--- config.mk ---
export PLATFORM = asap7
export DESIGN_NAME = signed_seq_divider
export DESIGN_NICKNAME = d
export VERILOG_FILES = /design/src/rtl/signed_seq_divider.sv
export SDC_FILE = /design/constraint.sdc
export NUM_CORES = 1
export LEC_CHECK = 0
export BUFFER_PORTS_ARGS = -buffer_cell BUFx4_ASAP7_75t_R
export CAP_MARGIN = 40
export CORE_MARGIN = 2.5
export CORE_UTILIZATION = 54
export CORNER = TC
export CTS_CLUSTER_SIZE = 10
export DETAILED_ROUTE_END_ITERATION = 6
export PLACE_DENSITY = 0.76
export SETUP_SLACK_MARGIN = 2.0
export SYNTH_ARGS = -nofsm -noshare
export SYNTH_HDL_FRONTEND = slang
export SYNTH_SLANG_ARGS = --single-unit
--- constraint.sdc ---
# times in ps, capacitances in fF
create_clock -name clk -period 875 [get_ports clk]
set_clock_uncertainty 10 [all_clocks]
set_input_delay 175 -clock clk [delete_from_list [all_inputs] [get_ports clk]]
set_output_delay 175 -clock clk [all_outputs]
set_load 5 [all_outputs]
--- src/rtl/signed_seq_divider.sv ---
// Sequential signed divider: radix-2 restoring division on operand magnitudes,
// one quotient bit per cycle, then a sign-correction cycle before done.
module signed_seq_divider #(
    parameter int N = 32
) (
    input  logic         clk,
    input  logic         rst,
    input  logic         start,
    input  logic [N-1:0] dividend,
    input  logic [N-1:0] divisor,
    output logic         busy,
    output logic         done,
    output logic [N-1:0] quotient,
    output logic [N-1:0] remainder,
    output logic         div_by_zero
);
    localparam int CW = $clog2(N);

    typedef enum logic [1:0] {IDLE, CALC, FIXUP, DONE} state_t;

    state_t        state_q, state_d;
    logic [CW-1:0] cnt_q, cnt_d;
    logic [N-1:0]  r_q, r_d;
    logic [N-1:0]  q_q, q_d;
    logic [N-1:0]  d_q, d_d;
    logic          qneg_q, qneg_d;
    logic          rneg_q, rneg_d;
    logic          dbz_q, dbz_d;
    logic [N-1:0]  quotient_q, quotient_d;
    logic [N-1:0]  remainder_q, remainder_d;
    logic          div_by_zero_q, div_by_zero_d;
    logic          busy_q, busy_d;
    logic          done_q, done_d;
    logic [N:0]    shifted;
    logic [N:0]    trial;

    always_comb begin
        state_d       = state_q;
        cnt_d         = cnt_q;
        r_d           = r_q;
        q_d           = q_q;
        d_d           = d_q;
        qneg_d        = qneg_q;
        rneg_d        = rneg_q;
        dbz_d         = dbz_q;
        quotient_d    = quotient_q;
        remainder_d   = remainder_q;
        div_by_zero_d = div_by_zero_q;
        busy_d        = busy_q;
        done_d        = done_q;
        // Partial remainder stays below |divisor|, so the shifted value fits N+1 bits
        // and its MSB is always clear; trial[N] is the borrow of the subtraction.
        shifted       = {r_q, q_q[N-1]};
        trial         = shifted - {1'b0, d_q};

        case (state_q)
            IDLE: begin
                if (start) begin
                    state_d = CALC;
                    cnt_d   = CW'(N - 1);
                    r_d     = '0;
                    q_d     = dividend[N-1] ? -dividend : dividend;
                    d_d     = divisor[N-1] ? -divisor : divisor;
                    qneg_d  = dividend[N-1] ^ divisor[N-1];
                    rneg_d  = dividend[N-1];
                    dbz_d   = (divisor == '0);
                    busy_d  = 1'b1;
                end
            end
            CALC: begin
                if (trial[N]) begin
                    r_d = shifted[N-1:0];
                    q_d = {q_q[N-2:0], 1'b0};
                end else begin
                    r_d = trial[N-1:0];
                    q_d = {q_q[N-2:0], 1'b1};
                end
                cnt_d = cnt_q - CW'(1);
                if (cnt_q == '0) begin
                    state_d = FIXUP;
                end
            end
            FIXUP: begin
                // With a zero divisor every trial succeeds, leaving R = |dividend|.
                quotient_d    = dbz_q ? '1 : (qneg_q ? -q_q : q_q);
                remainder_d   = rneg_q ? -r_q : r_q;
                div_by_zero_d = dbz_q;
                done_d        = 1'b1;
                state_d       = DONE;
            end
            DONE: begin
                done_d  = 1'b0;
                busy_d  = 1'b0;
                state_d = IDLE;
            end
            default: begin
                state_d = IDLE;
                busy_d  = 1'b0;
                done_d  = 1'b0;
            end
        endcase
    end

    always_ff @(posedge clk or posedge rst) begin
        if (rst) begin
            state_q       <= IDLE;
            cnt_q         <= '0;
            r_q           <= '0;
            q_q           <= '0;
            d_q           <= '0;
            qneg_q        <= 1'b0;
            rneg_q        <= 1'b0;
            dbz_q         <= 1'b0;
            quotient_q    <= '0;
            remainder_q   <= '0;
            div_by_zero_q <= 1'b0;
            busy_q        <= 1'b0;
            done_q        <= 1'b0;
        end else begin
            state_q       <= state_d;
            cnt_q         <= cnt_d;
            r_q           <= r_d;
            q_q           <= q_d;
            d_q           <= d_d;
            qneg_q        <= qneg_d;
            rneg_q        <= rneg_d;
            dbz_q         <= dbz_d;
            quotient_q    <= quotient_d;
            remainder_q   <= remainder_d;
            div_by_zero_q <= div_by_zero_d;
            busy_q        <= busy_d;
            done_q        <= done_d;
        end
    end

    assign busy        = busy_q;
    assign done        = done_q;
    assign quotient    = quotient_q;
    assign remainder   = remainder_q;
    assign div_by_zero = div_by_zero_q;

endmodule

# Word-level counts from Yosys, hierarchy flattened
# Index checks and enable logic that the tools add are counted.
[totals] input_bits=67 regBits=173 output_inout_bits=67 wordCells=54
[op_classes] eq_ne=5 reduce_logical=10 n_bitwise=1 n_mux=19 add_sub_neg=6
[op_table] operator="$mux W32" n=8
[op_table] operator="$neg A32 Y32" n=4
[op_table] operator="$pmux W32 S2" n=2
[op_table] operator="$sub A33 B32 Y33" n=1
[op_table] operator="$logic_not A32 Y1" n=1
[op_table] operator="$pmux W5 S2" n=1
[op_table] operator="$pmux W2 S4" n=1
[op_table] operator="$reduce_and A2 Y1" n=4
[op_table] operator="$reduce_bool A2 Y1" n=3
[op_table] operator="$logic_not A5 Y1" n=1
[op_table] operator="$mux W5" n=1
[op_table] operator="$sub A5 B1 Y5 const B" n=1
[op_table] operator="$eq A2 B2 Y1 const B" n=2
[op_table] operator="$mux W2" n=2
[op_table] operator="$ne A2 B2 Y1 const B" n=2
[op_table] operator="$pmux W1 S2" n=2
[op_table] operator="$eq A2 B1 Y1 const B" n=1
[op_table] operator="$logic_not A2 Y1" n=1
[op_table] operator="$mux W1" n=2
[op_table] operator="$xor A1 B1 Y1" n=1

# Depth between registers and ports, before layout
# Gate-level depths: netlist of the first run.
[depth] word_depth=4 mapped_depth=14 depth_no_buf=13

# Worst setup path after synthesis of the first run
# Ideal clock, no wire load.
[synth_path] path_kind="in2reg" from="input port divisor[4]" to="register d_q[31]" required_time_ps=836.5 arrival_time_ps=595.0 setup_ps=28.5 path_stages=10 slack_ps=241.4 n_path_buf=0 path_cell_list="OR5x1 OR3x1 OR3x1 OR4x1 OR5x1 OR5x1 OR3x1 OR3x1 OR3x1 OAI21x1"
[synth_via] elab_chain_cells=2
[synth_rtl] element="start, declared" line_no="10" text="input logic [N-1:0] divisor,"
[synth_rtl] element="$neg A32 Y32" line_no="63" text="d_d = divisor[N-1] ? -divisor : divisor;"
[synth_rtl] element="$mux W32" line_no="63"
[synth_rtl] element="end signal, assigned" line_no="110" text="d_q <= '0;"
[synth_rtl] element="end signal, assigned" line_no="124" text="d_q <= d_d;"
[synth_rtl] element="end, declared" line_no="25" text="logic [N-1:0] d_q, d_d;"
# No other way between the ends.
# A chain may end at the register's enable or synchronous reset.

# Worst setup path after layout of the first run
[layout_path] from="register r_q[0]" to="register r_q[3]"
[layout_via] elab_chain_cells=3
[layout_rtl] element="start, declared" line_no="23" text="logic [N-1:0] r_q, r_d;"
[layout_rtl] element="start signal, assigned" line_no="122" text="r_q <= r_d;"
[layout_rtl] element="$sub A33 B32 Y33" line_no="54" text="trial = shifted - {1'b0, d_q};"
[layout_rtl] element="$mux W32" line_no="71" text="if (trial[N]) begin"
[layout_rtl] element="$pmux W32 S2" line_no="56" text="case (state_q)"
# No other way between the ends.

==> results of run 1 <==
## flip-flops by register name (all words and copies together) (netlist names)
| register | count |
|---|---|
| d_q | 32 |
| q_q | 32 |
| quotient | 32 |
| r_q | 32 |
| remainder | 32 |
| cnt_q | 5 |
| state_q | 2 |
| busy | 1 |
| dbz_q | 1 |
| div_by_zero | 1 |
| done | 1 |
| qneg_q | 1 |
| rneg_q | 1 |
## per-layer routing
layer  GRT usage  wire [um]  up-vias
M7             0          0        -
M5        0.0204        124        2
M1             -          -     5075
M3         0.165       1910      856
M2         0.219       1630     7542
M6             0          0        0
M4        0.0317        542       92
## critical path, cell delays in order (launching register included)
cell,delay [ps]
DFFASRHQNx1,92
INVx1,37
FAx1,36
INVx1,17
OA211x2,33
OA31x2,32
AO21x1,30
AO21x1,37
AND5x1,51
AO211x2,84
AND3x1,49
XNOR2x2,35
AO32x1,31
## synthesized netlist by cell type (all sizes together), types with 9 or more instances
cell	count
DFFASRHQN	173
AO21	167
XNOR2	144
INV	135
AND2	104
BUF	81
OA21	77
AND3	61
NAND2	55
AO32	44
OAI21	39
OR3	38
OR2	29
AOI22	28
XOR2	28
AOI21	17
NOR2	16
NAND3	15
AND4	14
MAJ	14
OA211	14
AO221	12
AOI211	9
## through the flow
step                      instance area (sq um)  power, uW  setup WS, ps  hold WS (ps)  utilization
after floorplan                             196       1430           218          44.1            -
after global placement                      208       1510           192          46.8        0.610
after detailed placement                    208       1520           190          47.0        0.610
after CTS                                   214       1720           275          46.4        0.626
after global routing                        214       1780           255          47.6        0.626
final                                       214       1730           269          46.1        0.626
## cells by family after synthesis
kind of cell | after synthesis
adder cells (fa/ha/maj) | 15
XOR/XNOR | 172
flip-flops | 173
other | 1
buffers and inverters | 216
AND/OR/NAND/NOR | 357
AO/OA/AOI/OAI | 435
## layout make-up
cell class,instances,area [sq um],share of cell area
Clock inverter,12,1.88,0.00878
Inverter,135,5.95,0.0278
Tap cell,136,3.97,0.0185
Timing Repair Buffer,143,14.6,0.0680
Sequential cell,173,65.6,0.306
Tie cell,173,7.57,0.0353
Multi-Input combinational cell,979,111,0.518
Clock buffer,20,3.82,0.0178
## power breakdown
group / internal, uW / total [uW] / switching, uW
combinational: 604 / 1070 / 469
clock: 98.1 / 196 / 97.9
sequential: 323 / 456 / 133
total: 1020 / 1720 / 700
## worst paths after layout
path | from | end | slack [ps] | depth (start not counted)
max | r_q[0]$_DFFE_PP0P_ | r_q[3]$_DFFE_PP0P_ | 269 | 12
min | cnt_q[3]$_DFFE_PP0P_ | cnt_q[3]$_DFFE_PP0P_ | 46 | 1
max reg2reg | r_q[0]$_DFFE_PP0P_ | r_q[3]$_DFFE_PP0P_ | 269 | 12
min reg2reg | cnt_q[3]$_DFFE_PP0P_ | cnt_q[3]$_DFFE_PP0P_ | 46 | 1
max in group asynchronous | rst | d_q[7]$_DFFE_PP0P_ | 573 | 3
min in group asynchronous | rst | quotient[10]$_DFFE_PP0P_ | 107 | 2
==> impl_metrics.yaml, run 1 <==
route:
  vias: 13567
  dr.first_iter.drc_count: 307
  ant_nets: 0
  detail_route.wl_per_cell_um: 2.38
  first_pass_iters: 4
  drcViolationCount: 0
  wirelength_mm: 4.21
  vias_per_cell: 7.66
sta:
  finalCritPeriodShare: 0.692
  worst_pin_slew_ps: 283
  slew_viol_final: 0
  max_freq_ghz: 1.65
  min_period_ps: 606
  hold_viol: 0
  grt_setup_unrepaired: "no"
  setup_viol: 0
  tns_ps: 0
  slew_headroom: 0.115
setup_path:
  crit_type: "reg -> reg"
  arrival_ps: 674
  startpoint_type: "flip-flop"
  cp.required_ps: 943
  endpoint_kind: "flip-flop"
  worst-path-max-fanout: 33
logic_synthesis:
  avgSynthCellArea_sq_um: 0.138
  netlist_top_cells_area: "DFFASRHQNx1 35%, XNOR2x2 12%, AO21x1 7.8%"
  ys_async_sr_fraction: 1.00
  synth_fa_ha_area_frac: 0.0108
  ys_types: 36
  synth_area_sq_um: 188
  synth_compound_area_frac: 0.254
  syn_inst: 1369
  yosysSeqAreaShare: 0.348
  yosys.area.top_type: "DFFASRHQNx1"
  synth_ff_type: "DFFASRHQNx1"
  ys_ff_latch: 173
  synthSimpleGateAreaFrac: 0.177
  yosysTopAreaCellShare: 0.348
  synth_xor_area_frac: 0.146
  ys_warn_count: 1
  synth_comb_area_leader: "compound AO/OA/AOI/OAI gates"
placement:
  dp.cells: 1739
  port_buffers: 133
  dpl.hpwl_mm: 3.25
  gp_congestion: 0.585
clock_tree:
  cts_hold_buf: 0
  path_clk_slew_ps: 20
  cts-htree-levels: 4
  post-cts-setup-buffers: 0
  clock_latency_ps: 88
  ctsResizeCount: 0
  clk_path_buf_depth: 2
  cts_root_buffer: "BUFx4"
  cts_tree: "done"
  numCtsBuffers: 17
  numClockSinks: 173
grt:
  grt_pass1_vias: 11987
  grt.overflow.total: 0
  track_usage: 0.0889
  grt_pass1_wl_mm: 6.50
  grt_max_degree: 103
floorplanning:
  start_util: 0.551
  die_h_um: 23.7
  fp.dieW_um: 23.7
  io_pins: 134
  die-area_sq_um: 560
  core_sq_um: 342
  std_cell_rows: 68
finish:
  fin_nets: 1690
  stdcell_count: 1771
  fillerInstances: 1910
  areaGrowthSynthToFinish_pct: 13.8
  drive_gt1_frac: 0.366
  num_antenna_cells: 0
  layout_common_cells: "173 x DFFASRHQNx1, 173 x TIEHIx1, 167 x AO21x1, 144 x XNOR2x2"
power:
  max-vdd-ir-drop_uv: 3050
  power.density_nw_per_um2: 8050
  p_leak_uw: 0.163
run:
  cap_violations: 0
outcome:
  status: "completed"
worst_hold_path:
  hp-class: "reg -> reg"
No activity file was read; power rests on OpenSTA's default activity.
==> run 2, diff against run 1 <==
--- a/config.mk
+++ b/config.mk
@@ -5,6 +5,7 @@
 export SDC_FILE = /design/constraint.sdc
 export NUM_CORES = 1
 export LEC_CHECK = 0
+export ABC_AREA = 1
 export BUFFER_PORTS_ARGS = -buffer_cell BUFx4_ASAP7_75t_R
 export CAP_MARGIN = 40
 export CORE_MARGIN = 2.5
==> constraint.sdc (replaced) <==
# times in ps, capacitances in fF
create_clock -name clk -period 580 [get_ports clk]
set_clock_uncertainty 10 [all_clocks]
set_input_delay 116 -clock clk [delete_from_list [all_inputs] [get_ports clk]]
set_output_delay 116 -clock clk [all_outputs]
set_load 5 [all_outputs]
==> run 2 against run 1 <==
  * Cell area increased by 13%
  * Total power up 120%
  * Core utilization shrank 0.93 points
  * Worst setup slack got worse by 160 ps
==> impl_metrics.yaml, run 2 <==
finish:
  layout_common_cells: "274 x INVx1, 190 x NOR2x1, 173 x OAI21x1, 173 x DFFASRHQNx1, 173 x TIEHIx1"
  drive_gt1_frac: 0.226
  final_common_cell: "INVx1"
  fin_nets: 2081
  fillerInstances: 2179
  num_antenna_cells: 0
  areaGrowthSynthToFinish_pct: 12.7
  stdcell_count: 2172
  final_util: 0.617
sta:
  min_period_ps: 474
  slew_headroom: 0.311
  hold_viol: 0
  grt_setup_unrepaired: "no"
  setup_viol: 0
  finalCritPeriodShare: 0.816
  max_freq_ghz: 2.11
  slew_viol_final: 0
  worst_pin_slew_ps: 221
  tns_ps: 0
setup_path:
  reg2reg_slack_ps: 106
  worst-path-max-fanout: 26
  arrival_ps: 529
  startpoint_type: "flip-flop"
  r2r-start: "r_q[0]$_DFFE_PP0P_"
  crit_type: "reg -> reg"
  endpoint_kind: "flip-flop"
  crit_path_start: "r_q[0]$_DFFE_PP0P_"
  cp.required_ps: 636
floorplanning:
  start_util: 0.548
  core_sq_um: 392
  std_cell_rows: 73
  io_pins: 134
  fp.dieW_um: 24.9
  die_h_um: 24.9
  die-area_sq_um: 621
route:
  first_pass_iters: 4
  drcViolationCount: 0
  detail_route.wl_per_cell_um: 2.25
  vias: 15591
  dr.first_iter.drc_count: 366
  wirelength_mm: 4.89
  ant_nets: 0
  vias_per_cell: 7.18
clock_tree:
  post-cts-setup-buffers: 0
  cts_hold_buf: 0
  cts_tree: "done"
  numCtsBuffers: 17
  ctsResizeCount: 0
  path_clk_slew_ps: 17
  cts_root_buffer: "BUFx4"
  clock_latency_ps: 90
  numClockSinks: 173
  clk_path_buf_depth: 2
  cts-htree-levels: 4
placement:
  dpl.hpwl_mm: 3.88
  dp.cells: 2140
  port_buffers: 133
  gp_congestion: 0.600
logic_synthesis:
  ys_async_sr_fraction: 1.00
  synth_commonest_cells: "278 x INVx1, 190 x NOR2x1, 173 x DFFASRHQNx1, 173 x OAI21x1, 170 x NAND2x1"
  netlist_top_cells_area: "DFFASRHQNx1 31%, OAI21x1 9.4%, NOR2x1 7.7%"
  ys_warn_count: 1
  avgSynthCellArea_sq_um: 0.123
  yosysSeqAreaShare: 0.306
  syn_inst: 1741
  ys_types: 39
  synth_ff_type: "DFFASRHQNx1"
  synth_most_common_cell: "INVx1"
  synth_area_sq_um: 214
  yosys.area.top_type: "DFFASRHQNx1"
  yosysTopAreaCellShare: 0.306
  ys_ff_latch: 173
power:
  p_leak_uw: 0.170
  power.density_nw_per_um2: 15400
  max-vdd-ir-drop_uv: 6590
grt:
  track_usage: 0.0948
  grt.overflow.total: 0
  grt_pass1_vias: 14058
  grt_max_degree: 88
  grt_pass1_wl_mm: 7.58
worst_hold_path:
  hp-class: "in -> async"
outcome:
  status: "completed"
run:
  cap_violations: 0
[run 2: power breakdown]
group | switching [uW] | total (uW) | internal, uW
registers | 194 | 765 | 572
logic | 1510 | 2660 | 1140
clock network | 144 | 302 | 159
[run 2: final timing paths]
| check | to | cells past startpoint |
|---|---|---|
| max | q_q[0]$_DFFE_PP0P_ | 13 |
| min | quotient[26]$_DFFE_PP0P_ | 2 |
| max reg2reg | q_q[0]$_DFFE_PP0P_ | 13 |
| min reg2reg | cnt_q[4]$_DFFE_PP0P_ | 1 |
| max in group asynchronous | d_q[1]$_DFFE_PP0P_ | 3 |
| min in group clk | q_q[19]$_DFFE_PP0P_ | 3 |
[run 2: layout make-up]
cell class | count | area [sq um] | area share
timing repair buffer | 149 | 15.2 | 0.0629
tap | 146 | 4.26 | 0.0176
clock inverter | 9 | 1.31 | 0.00543
tie | 173 | 7.57 | 0.0313
clock buffer | 23 | 4.27 | 0.0177
sequential | 173 | 65.6 | 0.271
multi-input combinational | 1212 | 131 | 0.541
inverter | 287 | 12.8 | 0.0529
[run 2: layer usage]
layer / part of all wire / wire, um / vias up / GRT usage
M7: 0 / 0 / - / 0
M3: 0.47 / 2300 / 993 / 0.183
M5: 0.032 / 157 / 0 / 0.0237
M2: 0.37 / 1820 / 8559 / 0.225
M4: 0.13 / 613 / 97 / 0.0315
M6: 0 / 0 / 0 / 0
M1: - / - / 5942 / -
[run 2: worst max-delay path: stages (launching register included)]
cell	delay [ps]
DFFASRHQNx1	69
INVx1	39
FAx1	32
INVx1	20
NAND3x1	28
AOI21x1	22
NAND2x1	22
AOI21x1	20
OAI21x1	22
NAND3x1	29
NAND2x2	26
BUFx3	55
NOR2x1	26
OAI22x1	18
[run 2: metrics by stage]
stage / setup WS [ps] / total power, uW / hold WS [ps] / area (sq um)
6_report: 106 / 3730 / 45.5 / 242
2_1_floorplan: 165 / 3080 / 44.4 / 222
3_3_place_gp: 124 / 3390 / 47.1 / 236
5_1_grt: 92.4 / 3870 / 40.9 / 242
4_1_cts: 114 / 3720 / 43.9 / 242
3_5_place_dp: 115 / 3420 / 47.9 / 236
[run 2: cells by family (layout without fill, tap and decap cells)]
family,after synthesis,after routing,synth area share
adder cells (fa/ha/maj),2,2,0.00156
AND/OR/NAND/NOR,574,574,0.255
AO/OA/AOI/OAI,512,512,0.260
buffers and inverters,355,468,0.0849
flip-flops,173,173,0.306
other,1,173,0.000204
XOR/XNOR,124,124,0.0931
==> run 3, diff against run 2 <==
--- a/config.mk
+++ b/config.mk
@@ -13,7 +13,7 @@
 export CORNER = TC
 export CTS_CLUSTER_SIZE = 10
 export DETAILED_ROUTE_END_ITERATION = 6
-export PLACE_DENSITY = 0.76
+export PLACE_DENSITY = 0.79
 export SETUP_SLACK_MARGIN = 2.0
 export SYNTH_ARGS = -nofsm -noshare
 export SYNTH_HDL_FRONTEND = slang
==> constraint.sdc (replaced) <==
# times in ps, capacitances in fF
create_clock -name clk -period 430 [get_ports clk]
set_clock_uncertainty 10 [all_clocks]
set_input_delay 86 -clock clk [delete_from_list [all_inputs] [get_ports clk]]
set_output_delay 86 -clock clk [all_outputs]
set_load 5 [all_outputs]
==> run 3 against run 2 <==
  * Flip-flop and latch count is the same
  * Worst hold slack worse by 38 ps
  * Combinational power increased by 41%
  * Sequential share of layout area down 0.66 points
  * Worst setup slack lost 95 ps
  * Wire length rose by 0.92%
  * Maximum frequency increased by 13%
  * Critical path type unchanged
==> impl_metrics.yaml, run 3 (synthesis gave the netlist of run 2 again) <==
clock_tree:
  cts_tree: "done"
  clock_latency_ps: 91
  cts-htree-levels: 4
  numClockSinks: 173
  numCtsBuffers: 17
  path_clk_slew_ps: 20
  cts_hold_buf: 0
  clk_path_buf_depth: 2
  cts_root_buffer: "BUFx4"
power:
  intPower_uw: 2610
  power_frac_seq: 0.190
  clkPwrFrac: 0.079
  max-vdd-ir-drop_uv: 8590
  p_sw_frac: 0.493
  netSwitchingPower_uw: 2540
  p_leak_uw: 0.177
  power.density_nw_per_um2: 20800
  power.total_uw: 5140
  combPwrFrac: 0.731
sta:
  worst_pin_slew_ps: 220
  grt_setup_unrepaired: "no"
  setup_viol: 0
  hold_viol: 0
  fin_ws_ps: 11.7
  slew_headroom: 0.311
  max_freq_ghz: 2.39
  tns_ps: 0
  min_period_ps: 418
  finalCritPeriodShare: 0.973
  slew_viol_final: 0
floorplanning:
  std_cell_rows: 73
  io_pins: 134
  core_sq_um: 392
  die-area_sq_um: 621
  die_h_um: 24.9
  start_util: 0.548
  fp.dieW_um: 24.9
setup_path:
  reg2reg_slack_ps: 12
  max_stage_delay_ps: 62
  rr_worst_depth: 14
  cp_slowest_cell: "DFFASRHQNx1"
  worst-path-max-fanout: 35
  crit_path_start: "d_q[0]$_DFFE_PP0P_"
  timing.rr.end: "r_q[14]$_DFFE_PP0P_"
  startpoint_type: "flip-flop"
  crit_type: "reg -> reg"
  critPathTopFamily: "simple AND/OR/NAND/NOR gates"
  arrival_ps: 478
  path_buf_inv: 3
  crit_chain: "INVx1 -> NAND2x1 -> FAx1 -> INVx1 -> NAND3x1 -> AOI21x1 -> NAND2x1 -> AOI21x1 -> OAI21x1 -> AO21x2 -> NAND2x2 -> BUFx10 -> AND2x2 -> OAI21x1"
  endpoint_kind: "flip-flop"
  r2r-start: "d_q[0]$_DFFE_PP0P_"
  cp.required_ps: 490
route:
  wirelength_mm: 4.94
  vias: 15747
  detail_route.wl_per_cell_um: 2.21
  dr.first_iter.drc_count: 288
  first_pass_iters: 4
  ant_nets: 0
  drcViolationCount: 0
  vias_per_cell: 7.06
finish:
  layout_common_cells: "274 x INVx1, 190 x NOR2x1, 173 x OAI21x1, 173 x DFFASRHQNx1, 173 x TIEHIx1"
  drive_gt1_frac: 0.247
  areaGrowthSynthToFinish_pct: 15.4
  fin_nets: 2140
  num_antenna_cells: 0
  final_common_cell: "INVx1"
grt:
  grt_max_degree: 65
  grt.overflow.total: 0
  grt_pass1_vias: 14501
  track_usage: 0.0959
  grt_pass1_wl_mm: 7.70
outcome:
  status: "completed"
run:
  cap_violations: 0
placement:
  dp_slack_ps: 13.3
  gp_congestion: 0.614
  dpl.hpwl_mm: 4.03
  port_buffers: 133
worst_hold_path:
  hp-class: "in -> async"
[run 3: worst max path at each step]
stage                     cells past startpoint                  end  slack [ps]
after floorplan                              14   r_q[2]$_DFFE_PP0P_          15
after global placement                       14  r_q[10]$_DFFE_PP0P_          13
after detailed placement                     14  r_q[14]$_DFFE_PP0P_          13
after CTS                                    14  r_q[16]$_DFFE_PP0P_          15
after global routing                         14  r_q[18]$_DFFE_PP0P_           4
final                                        14  r_q[14]$_DFFE_PP0P_          12
[run 3: per-stage QoR]
step / util / area, sq um / hold slack (ps) / instances
floorplan: - / 222 / 44.4 / 1913
global route: 0.632 / 248 / 3.24 / 2231
global placement: 0.616 / 241 / 47.0 / 2196
detailed placement: 0.616 / 241 / 47.5 / 2196
CTS: 0.631 / 247 / 9.02 / 2228
finish: 0.632 / 248 / 7.85 / 2231
[run 3: area by class of cell]
type / instances / area, sq um
Sequential cell: 173 / 65.6
Fill cell: 2103 / 144
Timing Repair Buffer: 208 / 20.7
Tap cell: 146 / 4.26
Tie cell: 173 / 7.57
Clock inverter: 13 / 2.48
Clock buffer: 19 / 3.65
Multi-Input combinational cell: 1212 / 131
Inverter: 287 / 12.8
[run 3: timing repair]
item,in CTS,in global routing
resized for setup,0,1
endpoints found under the hold margin,0,0
setup buffers,0,3
endpoints found under the setup margin,0,25
[run 3: layer usage]
layer | global-route usage | routed length (um)
M7 | 0 | 0
M6 | 0 | 0
M5 | 0.0242 | 167
M3 | 0.188 | 2330
M4 | 0.0339 | 636
M2 | 0.222 | 1800
[run 3: worst reg2reg max path, stage delays in order (launching register included)]
cell and delay (ps):
DFFASRHQNx1 62, INVx1 15, NAND2x1 16, FAx1 24, INVx1 19, NAND3x1 26, AOI21x1 21, NAND2x1 23
AOI21x1 20, OAI21x1 21, AO21x2 32, NAND2x2 15, BUFx10 32, AND2x2 50, OAI21x1 13
[run 3: power by group through the flow]
stage	Clock [uW]	Combinational [uW]	Sequential [uW]
floorplan	0	3190	965
global placement	0	3690	982
detailed placement	0	3730	986
CTS	408	3740	975
global route	423	3920	989
finish	406	3760	976
